File: src/rtl/alu_seq_pkg.sv
// alu_seq_pkg
//   Shared definitions for the ALU control sequencer: opcode constants,
//   the sequencer state enumeration and the decoded control-word record.
//   No ports; imported by alu_seq_decode and alu_control_sequencer.
package alu_seq_pkg;

  localparam logic [3:0] OP_NOP    = 4'h0;
  localparam logic [3:0] OP_LDA    = 4'h1;
  localparam logic [3:0] OP_LDB    = 4'h2;
  localparam logic [3:0] OP_ADD    = 4'h3;
  localparam logic [3:0] OP_SUB    = 4'h4;
  localparam logic [3:0] OP_OUTA   = 4'h5;
  localparam logic [3:0] OP_OUTBUS = 4'h6;
  localparam logic [3:0] OP_SKZ    = 4'h7;
  localparam logic [3:0] OP_SKC    = 4'h8;
  localparam logic [3:0] OP_TAB    = 4'h9;
  localparam logic [3:0] OP_HLT    = 4'hF;

  typedef enum logic [2:0] {
    ST_IDLE = 3'd0,
    ST_T1   = 3'd1,
    ST_T2   = 3'd2,
    ST_T3   = 3'd3,
    ST_HALT = 3'd4
  } seq_state_t;

  // Active-high intent bits; the top module converts the load strobes to
  // the active-low datapath polarity when it registers them.
  typedef struct packed {
    logic load_a;     // T2: load register A
    logic load_b;     // T2: load register B
    logic en_a;       // T2: register A onto bus
    logic en_u;       // T2: ALU result onto bus
    logic sub;        // T1..T3: ALU subtract
    logic upd_flags;  // end of T3: capture carry/zero
    logic bus_set;    // T3: output shows bus
    logic bus_clr;    // T3: output shows register A
    logic skip_z;     // end of T3: arm skip if zero flag set
    logic skip_c;     // end of T3: arm skip if carry flag set
    logic halt;       // T3 -> HALT
    logic illegal;    // unknown opcode
  } ctrl_word_t;

endpackage

File: src/rtl/alu_seq_decode.sv
// alu_seq_decode
//   Purely combinational opcode decoder.
//   Ports:
//     op   in  4  opcode to decode
//     word out    decoded control word (ctrl_word_t)
module alu_seq_decode
  import alu_seq_pkg::*;
(
  input  logic [3:0]  op,
  output ctrl_word_t  word
);

  always_comb begin
    word = '0;
    case (op)
      OP_NOP:    ;
      OP_LDA:    word.load_a = 1'b1;
      OP_LDB:    word.load_b = 1'b1;
      OP_ADD: begin
        word.en_u      = 1'b1;
        word.load_a    = 1'b1;
        word.upd_flags = 1'b1;
      end
      OP_SUB: begin
        word.en_u      = 1'b1;
        word.load_a    = 1'b1;
        word.sub       = 1'b1;
        word.upd_flags = 1'b1;
      end
      OP_OUTA:   word.bus_clr = 1'b1;
      OP_OUTBUS: word.bus_set = 1'b1;
      OP_SKZ:    word.skip_z  = 1'b1;
      OP_SKC:    word.skip_c  = 1'b1;
      OP_TAB: begin
        word.en_a   = 1'b1;
        word.load_b = 1'b1;
      end
      OP_HLT:    word.halt    = 1'b1;
      default:   word.illegal = 1'b1;  // 0xA..0xE behave as NOP
    endcase
  end

endmodule

File: src/rtl/alu_control_sequencer.sv
// alu_control_sequencer
//   Four-phase (IDLE/T1/T2/T3) control sequencer for a small accumulator
//   datapath, with HALT as a terminal state. All control outputs come
//   straight from flops: each is loaded with the value belonging to the
//   state being entered, so nothing combinational reaches the datapath.
//   Ports:
//     clk, rst_n            clock, asynchronous active-low reset
//     instr_valid/op/ready  instruction handshake (ready only in IDLE)
//     cf_in, zf_in          datapath flags, sampled at the end of T3
//     ctrl_*                datapath control word (nla/nlb active low)
//     done, skipped         retire pulses (in T3)
//     cf_q, zf_q            latched flags
//     illegal               sticky unknown-opcode indication
//     halted                sequencer stopped by HLT
module alu_control_sequencer
  import alu_seq_pkg::*;
(
  input  logic       clk,
  input  logic       rst_n,
  input  logic       instr_valid,
  input  logic [3:0] instr_op,
  output logic       instr_ready,
  input  logic       cf_in,
  input  logic       zf_in,
  output logic       ctrl_bus_sel,
  output logic       ctrl_nla,
  output logic       ctrl_nlb,
  output logic       ctrl_ea,
  output logic       ctrl_eu,
  output logic       ctrl_sub,
  output logic       done,
  output logic       skipped,
  output logic       cf_q,
  output logic       zf_q,
  output logic       illegal,
  output logic       halted
);

  seq_state_t state_reg, state_next;
  logic [3:0] op_reg, op_next;
  logic       skip_armed_reg, skip_armed_next;    // set by a taken SKZ/SKC
  logic       skip_active_reg, skip_active_next;  // current instr is skipped
  logic       nla_reg, nla_next, nlb_reg, nlb_next;
  logic       ea_reg, ea_next, eu_reg, eu_next, sub_reg, sub_next;
  logic       bus_sel_reg, bus_sel_next;
  logic       done_reg, done_next, skipped_reg, skipped_next;
  logic       cf_reg, cf_next, zf_reg, zf_next;
  logic       illegal_reg, illegal_next, halted_reg, halted_next;

  logic       accept;
  logic       skip_eff;
  logic       busy_next;
  logic [3:0] dec_op;
  ctrl_word_t word, word_eff;

  // In IDLE the decoder looks at the offered opcode so the T1 control
  // values (ctrl_sub) can be registered on the accepting edge.
  assign dec_op = (state_reg == ST_IDLE) ? instr_op : op_reg;

  alu_seq_decode u_decode (
    .op   (dec_op),
    .word (word)
  );

  assign accept   = instr_valid && (state_reg == ST_IDLE);
  assign skip_eff = (state_reg == ST_IDLE) ? skip_armed_reg : skip_active_reg;
  // A skipped instruction keeps every effect off, including SKZ/SKC
  // re-arming, so skips never chain.
  assign word_eff = skip_eff ? '0 : word;

  always_comb begin
    state_next       = state_reg;
    op_next          = op_reg;
    skip_armed_next  = skip_armed_reg;
    skip_active_next = skip_active_reg;
    bus_sel_next     = bus_sel_reg;
    cf_next          = cf_reg;
    zf_next          = zf_reg;
    illegal_next     = illegal_reg;

    case (state_reg)
      ST_IDLE: if (instr_valid) state_next = ST_T1;
      ST_T1:   state_next = ST_T2;
      ST_T2:   state_next = ST_T3;
      ST_T3:   state_next = word_eff.halt ? ST_HALT : ST_IDLE;
      ST_HALT: state_next = ST_HALT;
      default: state_next = ST_IDLE;
    endcase

    if (accept) begin
      op_next          = instr_op;
      skip_active_next = skip_armed_reg;
      skip_armed_next  = 1'b0;
      illegal_next     = illegal_reg | word.illegal;
    end

    if (state_reg == ST_T3) begin
      if (word_eff.upd_flags) begin
        cf_next = cf_in;
        zf_next = zf_in;
      end
      if ((word_eff.skip_z && zf_reg) || (word_eff.skip_c && cf_reg))
        skip_armed_next = 1'b1;
    end

    busy_next = (state_next == ST_T1) || (state_next == ST_T2) ||
                (state_next == ST_T3);

    nla_next = !((state_next == ST_T2) && word_eff.load_a);
    nlb_next = !((state_next == ST_T2) && word_eff.load_b);
    ea_next  = (state_next == ST_T2) && word_eff.en_a;
    eu_next  = (state_next == ST_T2) && word_eff.en_u;
    sub_next = busy_next && word_eff.sub;

    if (state_next == ST_T3) begin
      if (word_eff.bus_set)      bus_sel_next = 1'b1;
      else if (word_eff.bus_clr) bus_sel_next = 1'b0;
    end

    done_next    = (state_next == ST_T3);
    skipped_next = (state_next == ST_T3) && skip_eff;
    halted_next  = (state_next == ST_HALT);
  end

  always_ff @(posedge clk or negedge rst_n) begin
    if (!rst_n) begin
      state_reg       <= ST_IDLE;
      op_reg          <= OP_NOP;
      skip_armed_reg  <= 1'b0;
      skip_active_reg <= 1'b0;
      nla_reg         <= 1'b1;
      nlb_reg         <= 1'b1;
      ea_reg          <= 1'b0;
      eu_reg          <= 1'b0;
      sub_reg         <= 1'b0;
      bus_sel_reg     <= 1'b0;
      done_reg        <= 1'b0;
      skipped_reg     <= 1'b0;
      cf_reg          <= 1'b0;
      zf_reg          <= 1'b0;
      illegal_reg     <= 1'b0;
      halted_reg      <= 1'b0;
    end else begin
      state_reg       <= state_next;
      op_reg          <= op_next;
      skip_armed_reg  <= skip_armed_next;
      skip_active_reg <= skip_active_next;
      nla_reg         <= nla_next;
      nlb_reg         <= nlb_next;
      ea_reg          <= ea_next;
      eu_reg          <= eu_next;
      sub_reg         <= sub_next;
      bus_sel_reg     <= bus_sel_next;
      done_reg        <= done_next;
      skipped_reg     <= skipped_next;
      cf_reg          <= cf_next;
      zf_reg          <= zf_next;
      illegal_reg     <= illegal_next;
      halted_reg      <= halted_next;
    end
  end

  assign instr_ready  = (state_reg == ST_IDLE);
  assign ctrl_nla     = nla_reg;
  assign ctrl_nlb     = nlb_reg;
  assign ctrl_ea      = ea_reg;
  assign ctrl_eu      = eu_reg;
  assign ctrl_sub     = sub_reg;
  assign ctrl_bus_sel = bus_sel_reg;
  assign done         = done_reg;
  assign skipped      = skipped_reg;
  assign cf_q         = cf_reg;
  assign zf_q         = zf_reg;
  assign illegal      = illegal_reg;
  assign halted       = halted_reg;

endmodule

File: config.mk
export PLATFORM = ihp-sg13g2
export DESIGN_NAME = alu_control_sequencer
export DESIGN_NICKNAME = d
export VERILOG_FILES = /design/src/rtl/alu_seq_pkg.sv /design/src/rtl/alu_seq_decode.sv /design/src/rtl/alu_control_sequencer.sv
export SDC_FILE = /design/constraint.sdc
export NUM_CORES = 1
export LEC_CHECK = 0
export ABC_AREA = 1
export BUFFER_PORTS_ARGS = -buffer_cell sg13g2_buf_2
export CAP_MARGIN = 30
export CORE_AREA = 18 18 81 84
export DETAILED_ROUTE_END_ITERATION = 6
export DIE_AREA = 0 0 99 102
export GPL_ROUTABILITY_DRIVEN = 0
export PLACE_DENSITY = 0.72
export SYNTH_ARGS = -nofsm -noshare
export SYNTH_HDL_FRONTEND = slang
export SYNTH_HIERARCHICAL = 1
export SYNTH_SLANG_ARGS = --single-unit
File: constraint.sdc
create_clock -name clk -period 3.09 [get_ports clk]
set_clock_uncertainty 0.2 [all_clocks]
set_input_delay 0.4635 -clock clk [delete_from_list [all_inputs] [get_ports clk]]
set_output_delay 0.4635 -clock clk [all_outputs]
set_load 0.01 [all_outputs]
==> results of run 1 <==
==> cell usage after synthesis <==
library cell / number / area (um^2)
a21o_1: 1 / 12.7
a21oi_1: 3 / 27.2
a21oi_2: 1 / 14.5
and2_1: 3 / 27.2
buf_1: 1 / 7.26
buf_4: 1 / 14.5
buf_8: 1 / 23.6
dfrbpq_1: 20 / 980
inv_1: 20 / 109
inv_2: 1 / 7.26
inv_4: 1 / 10.9
nand2_1: 27 / 196
nand2_2: 5 / 54.4
nand2b_1: 2 / 18.1
nand3_1: 6 / 54.4
nand4_1: 2 / 21.8
nor2_1: 9 / 65.3
nor2_2: 6 / 65.3
nor2b_1: 4 / 36.3
nor2b_2: 1 / 12.7
nor3_1: 4 / 36.3
o21ai_1: 7 / 63.5
==> cells by family after synthesis <==
| family | count (synthesis) |
|---|---|
| buf+inv | 25 |
| simple gates | 69 |
| compound gates | 12 |
| flops | 20 |
==> per-stage QoR <==
step | hold WS (ns) | setup slack, ns
finish | 0.0883 | 1.39
floorplan | 0.0668 | 1.59
global placement | 0.0726 | 1.44
detailed placement | 0.0745 | 1.40
CTS | 0.0912 | 1.38
global route | 0.103 | 1.18
==> how the worst max path moves through the flow <==
stage / start / end / cells after the start / slack [ns]
after floorplan: instr_op[2] / cf_q / 9 / 1.59
after global placement: instr_op[2] / zf_q / 10 / 1.44
after detailed placement: state_reg[0] / zf_q / 11 / 1.40
after CTS: state_reg[0] / zf_q / 11 / 1.38
after global routing: halted / zf_q / 11 / 1.18
final: state_reg[0] / zf_q / 11 / 1.39
==> power groups by stage <==
| stage | logic, uW | clock network (uW) | registers [uW] |
|---|---|---|---|
| 5_1_grt | 434 | 94.2 | 498 |
| 2_1_floorplan | 288 | 0 | 500 |
| 3_3_place_gp | 371 | 0 | 495 |
| 6_report | 378 | 81.4 | 492 |
| 3_5_place_dp | 382 | 0 | 498 |
| 4_1_cts | 383 | 84.8 | 492 |
==> cell type report <==
class	count	area, um^2	area share
Multi-Input combinational cell	81	706	0.339
Inverter	22	127	0.0609
Sequential cell	20	980	0.470
Timing Repair Buffer	26	227	0.109
Clock buffer	5	45.4	0.0218
==> metal layers <==
layer | track usage | wire, um
Metal2 | 0.112 | 1480
Metal3 | 0.0717 | 1280
Metal4 | 0 | 73
Metal5 | 0 | 0
==> worst max-delay path, stage by stage, from the launching register on <==
cell and delay (ns):
dfrbpq_1 0.21, nor2_2 0.10, nand2_2 0.09, buf_1 0.15, o21ai_1 0.30, inv_4 0.07, nor2_2 0.09, nand2_2 0.08
nand2_1 0.09, nand3_1 0.12, nand2_1 0.06, nand2_1 0.05
==> load_flow_metrics.sql, run 1 <==
INSERT INTO impl_metrics (metric_group, metric, value, unit) VALUES
('synthesis', 'synth_area_per_inst', '14.7', 'um^2'),
('sta', 'rsz0062_at_grt', 'no', ''),
('final_layout', 'diodes', '0', ''),
('synthesis', 'yosysWarningCount', '4', ''),
('clocking', 'ctsRootBufferMaster', 'buf_2', ''),
('grt', 'grt_remaining_overflow', '0', ''),
('critical_path', 'r2r-end', 'zf_q', ''),
('critical_path', 'crit_path_start_kind', 'flip-flop', ''),
('pwr', 'comb_pwr_share', '0.398', ''),
('final_layout', 'layout.nets', '165', ''),
('pwr', 'power_per_cell_area', '456', 'nW/um^2'),
('grt', 'grt_start_max_net_pins', '9', ''),
('status', 'outcome', 'finished, final reports clean', ''),
('grt', 'first_global_vias', '844', ''),
('floorplan', 'taps', '0', ''),
('placed_design', 'dpl.hpwl', '2320', 'um'),
('pwr', 'p_total', '951', 'uW'),
('placed_design', 'port-buffer-count', '21', ''),
('clocking', 'postCtsSetupRepairBufs', '0', ''),
('sta', 'drv_fanout', '0', ''),
('synthesis', 'synth_comb_area_leader', 'simple AND/OR/NAND/NOR gates', ''),
('critical_path', 'setup.worst_path.class', 'reg -> reg', ''),
('synthesis', 'yosysSeqAreaShare', '0.527', ''),
('floorplan', 'core_area', '4010', 'um^2'),
('clocking', 'clkLatencyLatePin', '0.19', 'ns'),
('synthesis', 'synth_simple_gate_area_frac', '0.316', ''),
('pwr', 'ir_drop_worst_case_vdd', '0.00367', 'V'),
('placed_design', 'dp.cells', '149', ''),
('worst_hold_path', 'hold_depth', '1', ''),
('synthesis', 'post_synth_cell_types', '22', ''),
('grt', 'antenna_found_initial', '0', ''),
('clocking', 'cts_hold_buf', '0', ''),
('grt', 'grt_pass1_wl', '4850', 'um'),
('clocking', 'clk_pin_slew', '0.06', 'ns'),
('detailed_routing', 'drtPass1Iterations', '4', ''),
('synthesis', 'postSynthRegisterBits', '20', ''),
('sta', 'final_cycle_share', '0.549', ''),
('final_layout', 'commonest_cells_after_routing_fill_and_taps_aside', 'nand2_1, buf_2, inv_1, dfrbpq_1, nor2_1', ''),
('floorplan', 'starting_density_of_the_core', '0.463', ''),
('synthesis', 'syn_inst', '126', ''),
('worst_hold_path', 'worst_hold_path.endpoint', 'illegal', ''),
('final_layout', 'fin_util', '0.520', ''),
('clocking', 'htree_levels', '2', ''),
('critical_path', 'ff2ff_setup_slack', '1.39', 'ns'),
('critical_path', 'worstPathMaxFanout', '8', ''),
('detailed_routing', 'drt-wirelength-per-cell', '18.4', 'um'),
('flow_run', 'max_cap_viol_count', '0', ''),
('pwr', 'clockPowerShare', '0.086', ''),
('critical_path', 'ff2ff_path_depth', '11', ''),
('sta', 'fmax', '590', 'MHz'),
('clocking', 'cts_tree', 'done', ''),
('synthesis', 'synth-compound-area-share', '0.0635', ''),
('placed_design', 'detailed_place.area', '2040', 'um^2'),
('pwr', 'netSwitchingFraction', '0.329', ''),
('final_layout', 'stdcell_count', '154', ''),
('sta', 'final-hold-violation-count', '0', ''),
('final_layout', 'mostFrequentLayoutCell', 'nand2_1', ''),
('clocking', 'post_cts_resized', '0', ''),
('sta', 'setup_viol', '0', ''),
('pwr', 'switching_power', '313', 'uW'),
('worst_hold_path', 'hold_path_startpoint', 'illegal', ''),
('grt', 'track_usage', '0.0450', ''),
('synthesis', 'synthXorXnorAreaFrac', '0', ''),
('detailed_routing', 'route.detailed.drc', '0', ''),
('sta', 'minimum_clock_period_after_layout', '1.70', 'ns'),
('synthesis', 'synthMuxAreaShare', '0', ''),
('critical_path', 'worst-endpoint-required', '2.97', 'ns'),
('floorplan', 'chipWidth', '99', 'um'),
('final_layout', 'total_of_fill_cells_in_the_finished_design', '252', ''),
('critical_path', 'worstReg2RegStart', 'state_reg[0]', ''),
('floorplan', 'fp.dieArea', '10100', 'um^2');
No activity file was read; power rests on OpenSTA's default activity.
==> run 2: changes to the inputs <==
--- a/config.mk
+++ b/config.mk
@@ -5,14 +5,14 @@
 export SDC_FILE = /design/constraint.sdc
 export NUM_CORES = 1
 export LEC_CHECK = 0
-export ABC_AREA = 1
+export ABC_AREA = 0
 export BUFFER_PORTS_ARGS = -buffer_cell sg13g2_buf_2
 export CAP_MARGIN = 30
 export CORE_AREA = 18 18 81 84
 export DETAILED_ROUTE_END_ITERATION = 6
 export DIE_AREA = 0 0 99 102
 export GPL_ROUTABILITY_DRIVEN = 0
-export PLACE_DENSITY = 0.72
+export PLACE_DENSITY = 0.73
 export SYNTH_ARGS = -nofsm -noshare
 export SYNTH_HDL_FRONTEND = slang
 export SYNTH_HIERARCHICAL = 1
==> constraint.sdc (replaced) <==
create_clock -name clk -period 1.4 [get_ports clk]
set_clock_uncertainty 0.2 [all_clocks]
set_input_delay 0.21 -clock clk [delete_from_list [all_inputs] [get_ports clk]]
set_output_delay 0.21 -clock clk [all_outputs]
set_load 0.01 [all_outputs]
==> load_flow_metrics.sql, run 2 <==
INSERT INTO impl_metrics (metric_group, metric, value, unit) VALUES
('synthesis', 'synth_comb_area_leader', 'simple AND/OR/NAND/NOR gates', ''),
('sta', 'worst_pin_slew', '0.282', 'ns'),
('detailed_routing', 'drtAntennaViolNets', '0', ''),
('grt', 'grt_pass1_wl', '5490', 'um'),
('synthesis', 'yosysSeqAreaShare', '0.545', ''),
('critical_path', 'timing.critical_path.depth', '7', ''),
('critical_path', 'crit_path_max_incr_delay', '0.23', 'ns'),
('clocking', 'clkLatencyLatePin', '0.20', 'ns'),
('critical_path', 'worstReg2RegStart', 'halted', ''),
('synthesis', 'syn_inst', '91', ''),
('synthesis', 'synth_top_cell_area_share', '0.545', ''),
('final_layout', 'total_of_fill_cells_in_the_finished_design', '221', ''),
('final_layout', 'layout.nets', '164', ''),
('grt', 'track_usage', '0.0511', ''),
('floorplan', 'starting_density_of_the_core', '0.448', ''),
('synthesis', 'post_synth_cell_types', '26', ''),
('pwr', 'ir_drop_worst_case_vdd', '0.00569', 'V'),
('clocking', 'numClockSinks', '20', ''),
('detailed_routing', 'post_drt_via_cell_ratio', '5.68', ''),
('placed_design', 'dpl.hpwl', '2400', 'um'),
('detailed_routing', 'route.detailed.drc', '0', ''),
('synthesis', 'synthMuxAreaShare', '0.126', ''),
('critical_path', 'ff2ff_setup_slack', '-0.16', 'ns'),
('grt', 'grt_start_max_net_pins', '9', ''),
('synthesis', 'synthXorXnorAreaFrac', '0.00808', ''),
('placed_design', 'port-buffer-count', '21', ''),
('sta', 'max-slew-margin-rel', '0.887', ''),
('clocking', 'tritoncts_buffers', '5', ''),
('critical_path', 'critPathBufInv', '1', ''),
('final_layout', 'multi_input_comb_area', '771', 'um^2'),
('grt', 'grt_remaining_overflow', '0', ''),
('sta', 'setup_viol', '11', ''),
('critical_path', 'setup.worst_path.class', 'reg -> reg', ''),
('sta', 'final-hold-violation-count', '0', ''),
('floorplan', 'taps', '0', ''),
('synthesis', 'yosysWarningCount', '4', ''),
('floorplan', 'die_span_y', '102', 'um'),
('critical_path', 'cp_data_arrival_time', '1.44', 'ns'),
('detailed_routing', 'drt-wirelength-per-cell', '22.9', 'um'),
('critical_path', 'worst-endpoint-required', '1.29', 'ns'),
('critical_path', 'worstPathMaxFanout', '4', ''),
('synthesis', 'synth_simple_gate_area_frac', '0.228', ''),
('detailed_routing', 'drt_iter0_markers', '76', ''),
('sta', 'minimum_clock_period_after_layout', '1.56', 'ns'),
('grt', 'antenna_found_initial', '0', ''),
('critical_path', 'r2r-end', 'cf_q', ''),
('final_layout', 'diodes', '0', ''),
('synthesis', 'postSynthRegisterBits', '20', ''),
('final_layout', 'area_growth', '33.5', '%'),
('sta', 'final_cycle_share', '1.11', ''),
('clocking', 'cts_tree', 'done', ''),
('grt', 'first_global_vias', '876', ''),
('status', 'violated_checks', 'setup timing', ''),
('synthesis', 'synth_area_per_inst', '19.7', 'um^2'),
('detailed_routing', 'wl_metal4', '196', 'um'),
('critical_path', 'setup.worst_path.start', 'halted', ''),
('placed_design', 'dp.cells', '129', ''),
('synthesis', 'netlist.top_cell.by_area', 'dfrbpq_1', ''),
('sta', 'slew_violations', '0', ''),
('clocking', 'clk_pin_slew', '0.06', 'ns'),
('final_layout', 'regArea', '983', 'um^2'),
('floorplan', 'chipWidth', '99', 'um'),
('status', 'outcome', 'finished with violations', ''),
('detailed_routing', 'aggregate_routed_wire_length', '3580', 'um'),
('critical_path', 'critPathCaptureType', 'flip-flop', ''),
('pwr', 'power_per_cell_area', '419', 'nW/um^2'),
('critical_path', 'critical-path-slowest-cell', 'mux2_2', ''),
('sta', 'post-route-worst-setup-slack', '-0.157', 'ns'),
('final_layout', 'drive_above_1_share', '0.321', ''),
('placed_design', 'detailed_place.area', '2070', 'um^2'),
('final_layout', 'design_area', '2400', 'um^2'),
('final_layout', 'stdcell_count', '156', ''),
('floorplan', 'core.rowCount', '17', ''),
('sta', 'fmax', '642', 'MHz'),
('clocking', 'cts.path.max_buffers', '2', ''),
('floorplan', 'core_area', '4010', 'um^2'),
('critical_path', 'capturing_element_of_the_worst_setup_path', 'cf_q', ''),
('clocking', 'ctsRootBufferMaster', 'buf_2', ''),
('sta', 'drv_fanout', '0', ''),
('synthesis', 'ys_top_cells_by_count', 'dfrbpq_1, nand2b_1, nor2_1', ''),
('synthesis', 'synth_top_cells_by_area', 'dfrbpq_1, mux2_1, mux2_2', ''),
('synthesis', 'synth-main-ff-cell', 'dfrbpq_1', ''),
('final_layout', 'mostFrequentLayoutCell', 'buf_1', ''),
('final_layout', 'largest_register_ffs', '4', ''),
('detailed_routing', 'routedLengthmetal2', '1910', 'um'),
('final_layout', 'commonest_cells_after_routing_fill_and_taps_aside', 'buf_1, buf_2, dfrbpq_1', ''),
('synthesis', 'combined_area_of_all_synthesized_cells', '1800', 'um^2'),
('detailed_routing', 'route.metal3.wl', '1470', 'um'),
('synthesis', 'leading_cell_type_by_number_of_instances_after_synthesis', 'dfrbpq_1', ''),
('floorplan', 'fp.dieArea', '10100', 'um^2'),
('worst_hold_path', 'worst_hold_path_type', 'in -> reg', ''),
('detailed_routing', 'route.vias.total', '886', ''),
('critical_path', 'timing.critical_path.cells', 'nor3_2, mux2_2, buf_1, or2_2, o21ai_1, nand3_1, mux2_1', ''),
('synthesis', 'postSynthNetCount', '100', ''),
('flow_run', 'max_cap_viol_count', '0', ''),
('critical_path', 'critPathTopFamily', 'simple AND/OR/NAND/NOR gates', ''),
('critical_path', 'ff2ff_path_depth', '7', ''),
('detailed_routing', 'drtPass1Iterations', '4', ''),
('synthesis', 'synth-compound-area-share', '0.0475', ''),
('sta', 'rsz0062_at_grt', 'yes', ''),
('floorplan', 'io-pin-count', '22', ''),
('final_layout', 'fin_util', '0.598', ''),
('critical_path', 'crit_path_start_kind', 'flip-flop', ''),
('pwr', 'p_leak', '0.113', 'uW'),
('clocking', 'htree_levels', '2', '');
[run 2: power by group]
| group | total [uW] | switching (uW) | internal [uW] |
|---|---|---|---|
| logic | 23.9 | 12.2 | 11.7 |
| registers | 762 | 0 | 762 |
| clock network | 218 | 123 | 94.8 |
| total | 1000 | 135 | 869 |
[run 2: metrics by stage]
step | power (uW) | hold slack (ns) | setup slack [ns] | TNS [ns]
2_1_floorplan | 777 | 0.0888 | -0.317 | -1.43
3_3_place_gp | 794 | 0.0741 | -0.105 | -0.302
3_5_place_dp | 794 | 0.0772 | -0.168 | -0.687
4_1_cts | 1010 | 0.00337 | -0.132 | -0.864
5_1_grt | 1030 | 0.00228 | -0.264 | -2.13
6_report | 1000 | 0.0110 | -0.157 | -1.06
[run 2: area by class of cell]
cell class / instances / area share
multi-input combinational: 64 / 0.321
sequential: 20 / 0.410
inverter: 5 / 0.0113
timing repair buffer: 59 / 0.229
clock buffer: 8 / 0.0280
[run 2: repair_timing]
| action | in CTS | in global routing |
|---|---|---|
| resized for setup | 7 | 9 |
| endpoints found under the setup margin | 10 | 17 |
| pin swaps | 7 | 7 |
| hold buffers | 2 | 1 |
| gates cloned | 0 | 0 |
| setup buffers | 19 | 9 |
| endpoints found under the hold margin | 2 | 1 |
[run 2: how the worst min path moves through the flow]
stage | from | end | slack (ns) | cells past startpoint
2_1_floorplan | illegal | illegal | 0.09 | 1
3_3_place_gp | illegal | illegal | 0.07 | 1
3_5_place_dp | illegal | illegal | 0.08 | 1
4_1_cts | cf_in | cf_q | 0.003 | 2
5_1_grt | rst_n | cf_q | 0.002 | 1
6_report | instr_valid | illegal | 0.01 | 3
[run 2: tightest hold or removal path, stage by stage]
cell	delay (ns)
buf_2	0.07
nand3_1	0.04
nand2b_1	0.05
[run 2: per-layer routing]
layer / share of wire / global-route usage / up-vias
Metal5: 0 / 0 / -
Metal4: 0.055 / 0 / 0
Metal3: 0.41 / 0.0725 / 35
Metal2: 0.53 / 0.139 / 395
Metal1: - / - / 456
[run 2: logic make-up after synthesis]
kind of cell / after synthesis
DFF: 20
AOI/OAI and AO/OA: 8
and+or+nand+nor: 43
muxes: 12
xor gates and xnor gates: 1
buffers and inverters: 7
==> run 3: changes to the inputs <==
--- a/config.mk
+++ b/config.mk
@@ -12,8 +12,7 @@
 export DETAILED_ROUTE_END_ITERATION = 6
 export DIE_AREA = 0 0 99 102
 export GPL_ROUTABILITY_DRIVEN = 0
-export PLACE_DENSITY = 0.73
+export PLACE_DENSITY = 0.74
 export SYNTH_ARGS = -nofsm -noshare
 export SYNTH_HDL_FRONTEND = slang
-export SYNTH_HIERARCHICAL = 1
 export SYNTH_SLANG_ARGS = --single-unit
==> load_flow_metrics.sql, run 3 <==
INSERT INTO impl_metrics (metric_group, metric, value, unit) VALUES
('detailed_routing', 'drt-wirelength-per-cell', '23.2', 'um'),
('worst_hold_path', 'worst_hold_path.endpoint', 'zf_q', ''),
('sta', 'slew_violations', '0', ''),
('sta', 'fmax', '755', 'MHz'),
('synthesis', 'yosysWarningCount', '1', ''),
('synthesis', 'synth_top_cells_by_area', 'dfrbpq_1, mux2_2, mux2_1', ''),
('detailed_routing', 'post_drt_via_cell_ratio', '5.93', ''),
('floorplan', 'io-pin-count', '22', ''),
('synthesis', 'synth-main-ff-cell', 'dfrbpq_1', ''),
('placed_design', 'port-buffer-count', '21', ''),
('clocking', 'cts.path.max_buffers', '2', ''),
('worst_hold_path', 'hold_depth', '2', ''),
('final_layout', 'diodes', '0', ''),
('detailed_routing', 'route.detailed.drc', '0', ''),
('clocking', 'postCtsSetupRepairBufs', '0', ''),
('detailed_routing', 'drtAntennaViolNets', '0', ''),
('critical_path', 'setup.worst_path.class', 'reg -> out', ''),
('critical_path', 'crit_path_start_kind', 'flip-flop', ''),
('placed_design', 'place_worst_setup_slack', '0.137', 'ns'),
('flow_run', 'max_cap_viol_count', '0', ''),
('synthesis', 'synth_top_cell_area_share', '0.535', ''),
('clocking', 'htree_levels', '2', ''),
('critical_path', 'worstPathMaxFanout', '7', ''),
('critical_path', 'critPathCaptureType', 'output pin', ''),
('clocking', 'numClockSinks', '20', ''),
('status', 'outcome', 'finished, final reports clean', ''),
('sta', 'rsz0062_at_grt', 'no', ''),
('clocking', 'clkLatencyLatePin', '0.19', 'ns'),
('synthesis', 'leading_cell_type_by_number_of_instances_after_synthesis', 'dfrbpq_1', ''),
('synthesis', 'ys_top_cells_by_count', 'dfrbpq_1, nor2_1, inv_1', ''),
('critical_path', 'ff2ff_setup_slack', '0.15', 'ns'),
('sta', 'max-slew-margin-rel', '0.894', ''),
('detailed_routing', 'aggregate_routed_wire_length', '3150', 'um'),
('critical_path', 'critical-path-slowest-cell', 'dfrbpq_1', ''),
('floorplan', 'starting_density_of_the_core', '0.457', ''),
('sta', 'totalNegativeSetupSlack', '0', 'ns'),
('critical_path', 'cp_data_arrival_time', '0.92', 'ns'),
('grt', 'first_global_vias', '848', ''),
('detailed_routing', 'route.vias.total', '807', ''),
('clocking', 'cts_tree', 'done', ''),
('sta', 'setup_viol', '0', ''),
('synthesis', 'postSynthRegisterBits', '20', ''),
('final_layout', 'layout.nets', '147', ''),
('synthesis', 'netlist.top_cell.by_area', 'dfrbpq_1', ''),
('final_layout', 'drive_above_1_share', '0.279', ''),
('synthesis', 'postSynthNetCount', '111', ''),
('synthesis', 'combined_area_of_all_synthesized_cells', '1830', 'um^2'),
('final_layout', 'mostFrequentLayoutCell', 'buf_2', ''),
('critical_path', 'r2r-end', 'zf_q', ''),
('worst_hold_path', 'hold_path_startpoint', 'zf_in', ''),
('critical_path', 'worstReg2RegStart', 'halted', ''),
('placed_design', 'dpl.hpwl', '2520', 'um'),
('floorplan', 'taps', '0', ''),
('floorplan', 'die_span_y', '102', 'um'),
('synthesis', 'synth_area_per_inst', '18.0', 'um^2'),
('synthesis', 'post_synth_cell_types', '23', ''),
('sta', 'drv_fanout', '0', ''),
('pwr', 'power_per_cell_area', '451', 'nW/um^2'),
('detailed_routing', 'drt_iter0_markers', '66', ''),
('floorplan', 'core_area', '4010', 'um^2'),
('clocking', 'tritoncts_buffers', '5', ''),
('detailed_routing', 'drtPass1Iterations', '4', ''),
('grt', 'track_usage', '0.0490', ''),
('sta', 'final_cycle_share', '0.947', ''),
('pwr', 'p_leak', '0.124', 'uW'),
('critical_path', 'timing.critical_path.cells', 'nor3_2, buf_8, buf_1, buf_2', ''),
('floorplan', 'fp.dieArea', '10100', 'um^2'),
('synthesis', 'syn_inst', '102', ''),
('grt', 'grt_pass1_wl', '5280', 'um'),
('synthesis', 'yosysSeqAreaShare', '0.535', ''),
('final_layout', 'commonest_cells_after_routing_fill_and_taps_aside', 'buf_2, dfrbpq_1, nor2_1', ''),
('worst_hold_path', 'worst_hold_path_type', 'in -> reg', ''),
('critical_path', 'crit_path_max_incr_delay', '0.22', 'ns'),
('sta', 'worst_hold_slack', '0.0261', 'ns'),
('floorplan', 'chipWidth', '99', 'um'),
('grt', 'grt_start_max_net_pins', '9', ''),
('grt', 'antenna_found_initial', '0', ''),
('critical_path', 'worst-endpoint-required', '0.99', 'ns'),
('clocking', 'ctsRootBufferMaster', 'buf_2', ''),
('final_layout', 'fin_util', '0.533', ''),
('critical_path', 'ff2ff_path_depth', '4', ''),
('sta', 'minimum_clock_period_after_layout', '1.33', 'ns'),
('final_layout', 'largest_register_ffs', '4', ''),
('critical_path', 'critPathTopFamily', 'buffers and inverters', ''),
('critical_path', 'critPathBufInv', '3', ''),
('final_layout', 'total_of_fill_cells_in_the_finished_design', '243', ''),
('sta', 'final-hold-violation-count', '0', ''),
('floorplan', 'core.rowCount', '17', ''),
('grt', 'grt_remaining_overflow', '0', ''),
('clocking', 'clk_pin_slew', '0.05', 'ns'),
('pwr', 'ir_drop_worst_case_vdd', '0.00258', 'V'),
('final_layout', 'area_growth', '16.6', '%'),
('sta', 'worst_pin_slew', '0.265', 'ns'),
('sta', 'post-route-worst-setup-slack', '0.0747', 'ns');
## run 3: cell types whose count changed in the layout (fill, tap and decap cells not counted), moves of 4 or more
cell	previous run	this run
buf_1	31	7
inv_1	5	11
and2_1	5	0
nor2_1	7	12
buf_2	30	26
## run 3: layout make-up
| cell class | instances | area, um^2 | area share |
|---|---|---|---|
| Inverter | 11 | 59.9 | 0.0280 |
| Clock buffer | 5 | 45.4 | 0.0212 |
| Sequential cell | 20 | 982 | 0.459 |
| Multi-Input combinational cell | 70 | 769 | 0.360 |
| Timing Repair Buffer | 30 | 281 | 0.132 |
## run 3: cells by family (layout without fill, tap and decap cells)
family | count (synthesis) | count (layout) | share of synthesized area
flip-flops | 20 | 20 | 0.535
buffers and inverters | 12 | 46 | 0.0455
AND/OR/NAND/NOR | 45 | 45 | 0.229
multiplexers | 11 | 11 | 0.115
AO/OA/AOI/OAI | 14 | 14 | 0.0762
## run 3: report_power, final
| group | switching (uW) | internal, uW |
|---|---|---|
| Sequential | 0 | 760 |
| Combinational | 15.3 | 10.6 |
| Clock | 107 | 70.8 |
## run 3: worst reg2reg max path: cells and delay by family (launching register included)
family           cells  stage delay (ns)
muxes                1             0.22
and+or+nand+nor      3             0.50
DFF                  1             0.23
## run 3: how the worst max path moves through the flow
stage                             from     endpoint  cells after the start
after CTS                       halted  instr_ready                      4
after floorplan                 halted         zf_q                      4
after global routing            halted  instr_ready                      4
final                     state_reg[1]  instr_ready                      4
after global placement          halted         cf_q                      4
after detailed placement        halted         zf_q                      4
## run 3: metal layers
layer | wire length (um) | vias up | track usage
Metal1 | - | 438 | -
Metal2 | 1720 | 353 | 0.134
Metal3 | 1310 | 16 | 0.0691
Metal4 | 118 | 0 | 0
Metal5 | 0 | - | 0
## run 3: timing repair
action	CTS	global route
endpoints found under the setup margin	0	1
hold endpoints to repair	0	1
hold buffers	0	1
resized for setup	0	1
## run 3: per-stage QoR
stage,total power [uW],area (um^2),std cells
floorplan,776,1830,102
global placement,795,2070,130
detailed placement,796,2070,130
CTS,968,2120,135
global route,993,2140,136
finish,963,2140,136
